<file path="src/rtl/mips_instr_encoder_pkg.sv">
// Shared MIPS ISA constants, mnemonic indices and encoder FSM states.
// Opcode/funct values match those decoded by the single-cycle control unit.
package mips_instr_encoder_pkg;

    typedef enum logic [4:0] {
        OPSEL_ADD   = 5'd0,
        OPSEL_ADDU  = 5'd1,
        OPSEL_AND   = 5'd2,
        OPSEL_JR    = 5'd3,
        OPSEL_NOR   = 5'd4,
        OPSEL_OR    = 5'd5,
        OPSEL_SLT   = 5'd6,
        OPSEL_SLTU  = 5'd7,
        OPSEL_SUB   = 5'd8,
        OPSEL_SUBU  = 5'd9,
        OPSEL_SLL   = 5'd10,
        OPSEL_SRL   = 5'd11,
        OPSEL_SRA   = 5'd12,
        OPSEL_ADDI  = 5'd13,
        OPSEL_ADDIU = 5'd14,
        OPSEL_ANDI  = 5'd15,
        OPSEL_BEQ   = 5'd16,
        OPSEL_BNE   = 5'd17,
        OPSEL_LBU   = 5'd18,
        OPSEL_LHU   = 5'd19,
        OPSEL_LUI   = 5'd20,
        OPSEL_LW    = 5'd21,
        OPSEL_ORI   = 5'd22,
        OPSEL_SLTI  = 5'd23,
        OPSEL_SLTIU = 5'd24,
        OPSEL_SB    = 5'd25,
        OPSEL_SH    = 5'd26,
        OPSEL_SW    = 5'd27,
        OPSEL_J     = 5'd28,
        OPSEL_JAL   = 5'd29
    } op_sel_e;

    localparam logic [5:0] OP_RTYPE = 6'h00;
    localparam logic [5:0] OP_J     = 6'h02;
    localparam logic [5:0] OP_JAL   = 6'h03;
    localparam logic [5:0] OP_BEQ   = 6'h04;
    localparam logic [5:0] OP_BNE   = 6'h05;
    localparam logic [5:0] OP_ADDI  = 6'h08;
    localparam logic [5:0] OP_ADDIU = 6'h09;
    localparam logic [5:0] OP_SLTI  = 6'h0A;
    localparam logic [5:0] OP_SLTIU = 6'h0B;
    localparam logic [5:0] OP_ANDI  = 6'h0C;
    localparam logic [5:0] OP_ORI   = 6'h0D;
    localparam logic [5:0] OP_LUI   = 6'h0F;
    localparam logic [5:0] OP_LW    = 6'h23;
    localparam logic [5:0] OP_LBU   = 6'h24;
    localparam logic [5:0] OP_LHU   = 6'h25;
    localparam logic [5:0] OP_SB    = 6'h28;
    localparam logic [5:0] OP_SH    = 6'h29;
    localparam logic [5:0] OP_SW    = 6'h2B;

    localparam logic [5:0] FUNCT_SLL  = 6'h00;
    localparam logic [5:0] FUNCT_SRL  = 6'h02;
    localparam logic [5:0] FUNCT_SRA  = 6'h03;
    localparam logic [5:0] FUNCT_JR   = 6'h08;
    localparam logic [5:0] FUNCT_ADD  = 6'h20;
    localparam logic [5:0] FUNCT_ADDU = 6'h21;
    localparam logic [5:0] FUNCT_SUB  = 6'h22;
    localparam logic [5:0] FUNCT_SUBU = 6'h23;
    localparam logic [5:0] FUNCT_AND  = 6'h24;
    localparam logic [5:0] FUNCT_OR   = 6'h25;
    localparam logic [5:0] FUNCT_NOR  = 6'h27;
    localparam logic [5:0] FUNCT_SLT  = 6'h2A;
    localparam logic [5:0] FUNCT_SLTU = 6'h2B;

    typedef enum logic [1:0] {
        ST_IDLE  = 2'd0,
        ST_RUN   = 2'd1,
        ST_WRITE = 2'd2,
        ST_DONE  = 2'd3
    } enc_state_e;

    function automatic logic [31:0] r_word(input logic [4:0] rs, input logic [4:0] rt,
                                           input logic [4:0] rd, input logic [4:0] shamt,
                                           input logic [5:0] funct);
        return {OP_RTYPE, rs, rt, rd, shamt, funct};
    endfunction

    function automatic logic [31:0] i_word(input logic [5:0] op, input logic [4:0] rs,
                                           input logic [4:0] rt, input logic [15:0] imm);
        return {op, rs, rt, imm};
    endfunction

    function automatic logic [31:0] j_word(input logic [5:0] op, input logic [25:0] target);
        return {op, target};
    endfunction

endpackage

</file>
<file path="src/rtl/mips_instr_encoder_pack.sv">
// Combinational mnemonic-to-word packer; flags op_sel codes with no mnemonic.
// Fields an instruction does not use are forced to zero regardless of the request.
module mips_instr_pack
    import mips_instr_encoder_pkg::*;
(
    input  logic [4:0]  op_sel,
    input  logic [4:0]  rs,
    input  logic [4:0]  rt,
    input  logic [4:0]  rd,
    input  logic [4:0]  shamt,
    input  logic [15:0] imm,
    input  logic [25:0] target,
    output logic [31:0] word,
    output logic        illegal
);

    always_comb begin
        word    = '0;
        illegal = 1'b0;
        case (op_sel_e'(op_sel))
            OPSEL_ADD:   word = r_word(rs, rt, rd, 5'd0, FUNCT_ADD);
            OPSEL_ADDU:  word = r_word(rs, rt, rd, 5'd0, FUNCT_ADDU);
            OPSEL_AND:   word = r_word(rs, rt, rd, 5'd0, FUNCT_AND);
            OPSEL_JR:    word = r_word(rs, 5'd0, 5'd0, 5'd0, FUNCT_JR);
            OPSEL_NOR:   word = r_word(rs, rt, rd, 5'd0, FUNCT_NOR);
            OPSEL_OR:    word = r_word(rs, rt, rd, 5'd0, FUNCT_OR);
            OPSEL_SLT:   word = r_word(rs, rt, rd, 5'd0, FUNCT_SLT);
            OPSEL_SLTU:  word = r_word(rs, rt, rd, 5'd0, FUNCT_SLTU);
            OPSEL_SUB:   word = r_word(rs, rt, rd, 5'd0, FUNCT_SUB);
            OPSEL_SUBU:  word = r_word(rs, rt, rd, 5'd0, FUNCT_SUBU);
            OPSEL_SLL:   word = r_word(5'd0, rt, rd, shamt, FUNCT_SLL);
            OPSEL_SRL:   word = r_word(5'd0, rt, rd, shamt, FUNCT_SRL);
            OPSEL_SRA:   word = r_word(5'd0, rt, rd, shamt, FUNCT_SRA);
            OPSEL_ADDI:  word = i_word(OP_ADDI, rs, rt, imm);
            OPSEL_ADDIU: word = i_word(OP_ADDIU, rs, rt, imm);
            OPSEL_ANDI:  word = i_word(OP_ANDI, rs, rt, imm);
            OPSEL_BEQ:   word = i_word(OP_BEQ, rs, rt, imm);
            OPSEL_BNE:   word = i_word(OP_BNE, rs, rt, imm);
            OPSEL_LBU:   word = i_word(OP_LBU, rs, rt, imm);
            OPSEL_LHU:   word = i_word(OP_LHU, rs, rt, imm);
            OPSEL_LUI:   word = i_word(OP_LUI, 5'd0, rt, imm);
            OPSEL_LW:    word = i_word(OP_LW, rs, rt, imm);
            OPSEL_ORI:   word = i_word(OP_ORI, rs, rt, imm);
            OPSEL_SLTI:  word = i_word(OP_SLTI, rs, rt, imm);
            OPSEL_SLTIU: word = i_word(OP_SLTIU, rs, rt, imm);
            OPSEL_SB:    word = i_word(OP_SB, rs, rt, imm);
            OPSEL_SH:    word = i_word(OP_SH, rs, rt, imm);
            OPSEL_SW:    word = i_word(OP_SW, rs, rt, imm);
            OPSEL_J:     word = j_word(OP_J, target);
            OPSEL_JAL:   word = j_word(OP_JAL, target);
            default:     illegal = 1'b1;
        endcase
    end

endmodule

</file>
<file path="src/rtl/mips_instr_encoder.sv">
// Program loader: accepts mnemonic requests over valid/ready, encodes them and
// writes one word every two cycles into instruction memory from a latched base address.
module mips_instr_encoder
    import mips_instr_encoder_pkg::*;
#(
    parameter int ADDR_W = 6,
    parameter int DEPTH  = 64
)
(
    input  logic              clock,
    input  logic              reset,
    input  logic              start,
    input  logic [ADDR_W-1:0] base_addr,
    input  logic              in_valid,
    output logic              in_ready,
    input  logic              in_last,
    input  logic [4:0]        op_sel,
    input  logic [4:0]        rs,
    input  logic [4:0]        rt,
    input  logic [4:0]        rd,
    input  logic [4:0]        shamt,
    input  logic [15:0]       imm,
    input  logic [25:0]       target,
    output logic              imem_we,
    output logic [ADDR_W-1:0] imem_addr,
    output logic [31:0]       imem_wdata,
    output logic              done,
    output logic              full,
    output logic              err,
    output logic [ADDR_W:0]   count
);

    localparam logic [ADDR_W-1:0] LAST_ADDR = ADDR_W'(DEPTH - 1);

    enc_state_e        state;
    enc_state_e        next_state;
    logic [ADDR_W-1:0] ptr;
    logic              last_q;
    logic [31:0]       packed_word;
    logic              illegal;
    logic              accept;
    logic              in_ready_nxt;
    logic              imem_we_nxt;
    logic              done_nxt;

    mips_instr_pack u_pack (
        .op_sel  (op_sel),
        .rs      (rs),
        .rt      (rt),
        .rd      (rd),
        .shamt   (shamt),
        .imm     (imm),
        .target  (target),
        .word    (packed_word),
        .illegal (illegal)
    );

    assign accept = (state == ST_RUN) && in_valid && in_ready;

    always_ff @(posedge clock) begin
        if (reset) begin
            state <= ST_IDLE;
        end else begin
            state <= next_state;
        end
    end

    always_comb begin
        next_state = state;
        case (state)
            ST_IDLE:  if (start) next_state = ST_RUN;
            ST_RUN:   if (accept && !illegal) next_state = ST_WRITE;
            ST_WRITE: next_state = (last_q || ptr == LAST_ADDR) ? ST_DONE : ST_RUN;
            ST_DONE:  if (start) next_state = ST_RUN;
            default:  next_state = ST_IDLE;
        endcase
    end

    // Handshake/strobe outputs are decoded from the upcoming state so they are registered
    // alongside it and line up exactly with the state they describe.
    always_comb begin
        in_ready_nxt = (next_state == ST_RUN);
        imem_we_nxt  = (next_state == ST_WRITE);
        done_nxt     = (next_state == ST_DONE);
    end

    always_ff @(posedge clock) begin
        if (reset) begin
            in_ready <= 1'b0;
            imem_we  <= 1'b0;
            done     <= 1'b0;
        end else begin
            in_ready <= in_ready_nxt;
            imem_we  <= imem_we_nxt;
            done     <= done_nxt;
        end
    end

    // Pointer saturates at the last word instead of wrapping; a base past the end is clamped.
    always_ff @(posedge clock) begin
        if (reset) begin
            ptr        <= '0;
            count      <= '0;
            imem_addr  <= '0;
            imem_wdata <= '0;
            full       <= 1'b0;
            err        <= 1'b0;
            last_q     <= 1'b0;
        end else begin
            case (state)
                ST_IDLE, ST_DONE: begin
                    if (start) begin
                        ptr   <= (base_addr > LAST_ADDR) ? LAST_ADDR : base_addr;
                        count <= '0;
                        full  <= 1'b0;
                        err   <= 1'b0;
                    end
                end
                ST_RUN: begin
                    if (accept) begin
                        if (illegal) begin
                            err <= 1'b1;
                        end else begin
                            imem_addr  <= ptr;
                            imem_wdata <= packed_word;
                            last_q     <= in_last;
                        end
                    end
                end
                ST_WRITE: begin
                    count <= count + (ADDR_W + 1)'(1);
                    if (ptr != LAST_ADDR) begin
                        ptr <= ptr + ADDR_W'(1);
                    end else if (!last_q) begin
                        full <= 1'b1;
                    end
                end
                default: ;
            endcase
        end
    end

endmodule

</file>
<file path="config.mk">
export PLATFORM = ihp-sg13g2
export DESIGN_NAME = mips_instr_encoder
export DESIGN_NICKNAME = d
export VERILOG_FILES = /design/src/rtl/mips_instr_encoder_pkg.sv /design/src/rtl/mips_instr_encoder_pack.sv /design/src/rtl/mips_instr_encoder.sv
export SDC_FILE = /design/constraint.sdc
export NUM_CORES = 1
export LEC_CHECK = 0
export BUFFER_PORTS_ARGS = -buffer_cell sg13g2_buf_4
export CORE_UTILIZATION = 45
export CTS_CLUSTER_SIZE = 5
export DETAILED_ROUTE_END_ITERATION = 12
export PLACE_DENSITY = 0.79
export SYNTH_ARGS = -nofsm -noshare
export SYNTH_HDL_FRONTEND = slang
export SYNTH_SLANG_ARGS = --single-unit
</file>
<file path="constraint.sdc">
create_clock -name clock -period 2.73 [get_ports clock]
set_clock_uncertainty 0.15 [all_clocks]
set_input_delay 0.273 -clock clock [delete_from_list [all_inputs] [get_ports clock]]
set_output_delay 0.273 -clock clock [all_outputs]
set_load 0.02 [all_outputs]
</file>
==> results of run 1 <==
sequential cells by signal, summed over array words and instances (netlist names):
name	count
ptr	6
imem_wdata	31
imem_addr	6
last_q	1
in_ready	1
state	2
err	1
done	1
full	1
imem_we	1
count	7
metrics by stage:
stage | hold WS (ns) | instance area (um^2) | instances
final | 0.0166 | 8810 | 609
after global routing | 0.000814 | 8810 | 609
after CTS | 0.000627 | 8710 | 603
after detailed placement | 0.141 | 8040 | 565
after global placement | 0.134 | 8040 | 565
after floorplan | 0.133 | 6310 | 434
per-layer routing:
| metal | part of all wire, % | track usage [%] |
|---|---|---|
| Metal4 | 3.2 | 0 |
| Metal3 | 42 | 14.1 |
| Metal2 | 55 | 25.2 |
| Metal5 | 0.12 | 0 |
worst max path at each step:
stage,from,end,slack [ns],depth (start not counted)
6_report,state[0]$_SDFF_PP0_,imem_wdata[10]$_SDFFE_PP0P_,0.80,9
5_1_grt,state[0]$_SDFF_PP0_,imem_wdata[10]$_SDFFE_PP0P_,0.69,9
4_1_cts,state[0]$_SDFF_PP0_,imem_wdata[17]$_SDFFE_PP0P_,1.09,8
3_5_place_dp,op_sel[2],imem_wdata[17]$_SDFFE_PP0P_,0.98,10
3_3_place_gp,op_sel[2],imem_wdata[3]$_SDFFE_PP0P_,1.08,7
2_1_floorplan,op_sel[1],imem_wdata[12]$_SDFFE_PP0P_,1.51,7
cells by family (layout without fill, tap and decap cells):
logic type,after synthesis,in the layout
AOI/OAI and AO/OA,148,148
xor gates and xnor gates,7,7
other,2,59
DFF,58,58
buffers and inverters,38,213
and+or+nand+nor,124,124
cell usage after synthesis, drive strengths merged, types with 7 or more instances:
library cell and n:
a21oi 59, dfrbpq 58, o21ai 49, nand2 36
nor2 29, buf 28, a22oi 24, a221oi 13
inv 10, nand2b 10, nand3 10, nor3 9
and2 7, nor2b 7
report_power, final:
group	switching, uW	internal [uW]	total [uW]
Sequential	14.4	1180	1200
Clock	256	447	704
Combinational	117	126	243
Total	388	1760	2150
critical path, cell delays in order, from the launching register on:
cell and delay (ns):
dfrbpq_1 0.18, nor2b_2 0.11, and3_2 0.18, nor2b_2 0.18, buf_1 0.16, buf_1 0.15
buf_1 0.18, o21ai_1 0.09, a21oi_1 0.07, dlygate4sd3_1 0.37
layout make-up:
type                       count  area (um^2)  area share (%)
sequential                    58         2840            32.3
multi-input combinational    279         2640            30.0
timing repair buffer         180         2410            27.4
tie                           59          428            4.86
clock buffer                  17          392            4.45
inverter                      10         59.9           0.680
clock inverter                 6         32.7           0.371
==> results.cfg, run 1 <==
[run_status]
status = finished with violations
failed_checks = max-fanout violations

[final_layout]
fillCellCount = 590
final_cell_mix = 127 x buf_4, 59 x a21oi_1, 58 x dfrbpq_1, 58 x tiehi, 49 x o21ai_1
layout_commonest_cell = buf_4
area_growth_pct = 49.3
utilization_pct = 70.6
drive_above_1_share_pct = 25.1
nets = 683
antenna_cells = 0

[floorplan]
core_mm2 = 0.0125
n_tap_cell = 0
num_rows = 29
die_area_mm2 = 0.0223
start_util_pct = 47.3
die_h_um = 149
die_w_um = 149
boundaryPins = 128

[routing]
wl_metal4_um = 486
final_antenna_net_count = 0
wl_metal2_um = 8430
via_count = 3424
drt_iter0_drc = 341
metal3_length_um = 6480
vias_per_cell = 5.62
drc = 0
wl_um = 15400
wl_per_cell_um = 25.3
drtPass1Iterations = 5

[pwr]
ir_drop_mv = 3.60
p_leak_uw = 0.298
total_power_uw = 2150
power.density_mw_per_mm2 = 244

[grt]
overflow = 0
grt_usage_pct = 9.52
grt_pass1_wl_um = 23500
grt_pass1_vias = 3513
antenna_found_initial = 0
grt_max_degree = 17

[place]
detailed_place_hpwl_um = 12200
gp_congestion = 0.545
port_buffers = 126
dp_slack_ns = 0.980

[logic_synthesis]
synth_cells = 377
synth_top_area_share_pct = 48.2
synthFlopType = dfrbpq_1
yosysUniqueCellTypes = 35
synth_compound_gate_area_share_pct = 24.9
yosys-mux-area-fraction_pct = 0
synth-simple-area-share_pct = 18.2
yosysSeqAreaShare_pct = 48.2
synth_seq_cells = 58
synthTopCellsByArea = dfrbpq_1 48%, a21oi_1 9.1%, o21ai_1 7.5%
synth_area_per_cell_um2 = 15.6
synth_xor_area_share_pct = 1.72
synth_largest_area_cell = dfrbpq_1
synth_comb_area_leader = compound AO/OA/AOI/OAI gates
synth.yosys.warnings = 1
syn_area_mm2 = 0.00590

[timing]
fin_ws_ns = 0.796
fmax_ghz = 0.517
min_period_ns = 1.93
hold_violations = 0
finalSetupViolations = 0
tightest_slew_ns = 0.454
drv_fanout = 1
slew_headroom_pct = 81.9
fin_setup_tns_ns = 0
fin_crit_sh_pct = 70.8
rsz0062_at_grt = no
slew_violations = 0

[worst_hold_path]
whs_endpoint = imem_wdata[8]$_SDFFE_PP0P_
holdPathStages = 3
hold_class = in2reg
holdCritStartpoint = target[8]

[worst_setup_path]
cp-end-kind = flip-flop
crit_type = reg2reg
rr_worst_depth = 9
worstPathRequired_ns = 2.79
worstPathArrival_ns = 2.00
reg2reg_setup_slack_ns = 0.80
r2r-end = imem_wdata[10]$_SDFFE_PP0P_
critPathMaxFanout = 7
rr_startpoint = state[0]$_SDFF_PP0_
start_kind = flip-flop

[clock_network]
cts-resized-gates = 0
cts_max_level = 4
cts.sink_count = 58
cts_max_path_buffers = 2
insertion_delay_ns = 0.33
numCtsBuffers = 17
root_buffer = buf_4
clk_pin_slew_worst_paths_ns = 0.03
cts_tree = done
cts_setup_buffers = 0
hold_buffers = 15

[job]
maxCapViolCount = 0
Note: power is estimated with default switching activity, not from simulation.
==> inputs of run 2 (changes only) <==
- clock period: 2.73 -> 1.83 ns (I/O delays scaled with it)
==> results.cfg, run 2 (synthesis results as in run 1) <==
[run_status]
status = finished with violations
failed_checks = max-fanout violations

[timing]
fin_crit_sh_pct = 95.7
drv_fanout = 1
fin_setup_tns_ns = 0
fmax_ghz = 0.571
rsz0062_at_grt = no
tightest_slew_ns = 0.437
min_period_ns = 1.75
slew_headroom_pct = 82.6
finalSetupViolations = 0
slew_violations = 0
hold_violations = 0

[floorplan]
die_w_um = 149
boundaryPins = 128
die_h_um = 149
core_mm2 = 0.0125
n_tap_cell = 0
start_util_pct = 47.3
die_area_mm2 = 0.0223
num_rows = 29

[job]
maxCapViolCount = 0

[worst_setup_path]
cp-end-kind = flip-flop
critPathMaxFanout = 7
worstPathArrival_ns = 1.81
slowest_stage = dlygate4sd3_1
start_kind = flip-flop
critPathMaxStageDelay_ns = 0.41
cp_cell_sequence = nor2b_2, and3_2, nand2b_2, buf_1, a221oi_1, a21oi_1, dlygate4sd3_1
reg2reg_setup_slack_ns = 0.08
crit_type = reg2reg
worstPathRequired_ns = 1.89

[pwr]
internal_power_uw = 2670
power.share.sequential_pct = 55.0
p_sw_uw = 582
p_leak_uw = 0.280
power.density_mw_per_mm2 = 345
ir_drop_mv = 5.86
swShare_pct = 17.9
clock_power_share_pct = 32.1
p_comb_share_pct = 12.9
total_power_uw = 3250

[clock_network]
clk_pin_slew_worst_paths_ns = 0.03
cts_max_path_buffers = 2
numCtsBuffers = 17
cts_tree = done
cts_max_level = 4
root_buffer = buf_4
insertion_delay_ns = 0.33
cts.sink_count = 58

[worst_hold_path]
hold_class = in2reg

[routing]
wl_per_cell_um = 24.7
drt_iter0_drc = 327
wl_um = 16000
drc = 0
vias_per_cell = 5.53
drtPass1Iterations = 4
final_antenna_net_count = 0
via_count = 3590

[final_layout]
largest_reg_flops = 31
regMostFlops = imem_wdata
drive_above_1_share_pct = 23.7
antenna_cells = 0
layout_commonest_cell = buf_4
top_regs = imem_wdata: 31 flops, count: 7 flops
area_growth_pct = 59.8
final_cell_mix = 127 x buf_4, 59 x a21oi_1, 58 x dfrbpq_1, 58 x tiehi, 57 x dlygate4sd3_1
nets = 723

[grt]
antenna_found_initial = 0
grt_usage_pct = 9.98
overflow = 0
grt_max_degree = 17
grt_pass1_wl_um = 25000
grt_pass1_vias = 3763

[place]
detailed_place_hpwl_um = 12100
gp_congestion = 0.529
port_buffers = 126
-- run 2: final cells by class --
cell class | count | area [um^2]
sequential | 58 | 2840
timing repair buffer | 220 | 3030
fill | 528 | 3050
clock inverter | 6 | 32.7
tie | 59 | 428
inverter | 10 | 59.9
clock buffer | 17 | 392
multi-input combinational | 279 | 2640
-- run 2: routing by layer --
layer	share of wire [%]	wire, um	vias up	global-route usage [%]
Metal1	-	-	1876	-
Metal5	0	0	-	0
Metal2	56	9000	1612	27.5
Metal3	39	6280	102	13.6
Metal4	4.6	743	0	0.454
-- run 2: final timing paths --
path                                                    end                 from  cells after the start
worst max register to register  imem_wdata[13]$_SDFFE_PP0P_  state[0]$_SDFF_PP0_                      7
worst min-delay path                       err$_SDFFE_PP0P_            op_sel[4]                      5
worst min register to register             err$_SDFFE_PP0P_     err$_SDFFE_PP0P_                      2
worst max-delay path            imem_wdata[13]$_SDFFE_PP0P_  state[0]$_SDFF_PP0_                      7
-- run 2: stage by stage --
step / util [%] / hold WS (ns) / setup slack [ns] / instances / instance area [um^2]
final: 75.6 / 0.0179 / 0.0778 / 649 / 9420
after floorplan: - / 0.133 / 0.629 / 434 / 6310
after global routing: 75.6 / 0.0159 / 0.0125 / 649 / 9420
after CTS: 75.6 / 0.00834 / 0.115 / 649 / 9420
after detailed placement: 64.7 / 0.129 / 0.344 / 569 / 8070
after global placement: 64.7 / 0.129 / 0.405 / 569 / 8070
-- run 2: timing repair --
action / CTS / global route
setup buffers: 0 / 0
hold buffers: 57 / 0
resized for setup: 0 / 1
endpoints found under the setup margin: 0 / 2
hold endpoints to repair: 39 / 0
-- run 2: power groups by stage --
stage,combinational (uW),sequential (uW),clock (uW)
6_report,418,1790,1040
5_1_grt,453,1790,1120
4_1_cts,410,1790,1060
3_5_place_dp,328,1800,0
2_1_floorplan,156,1810,0
3_3_place_gp,321,1800,0
-- run 2: worst max-delay path: cells and delay by family (launching register included) --
family | cells | cell delay (ns)
compound gates | 2 | 0.29
buf+inv | 2 | 0.58
flops | 1 | 0.18
simple gates | 3 | 0.44
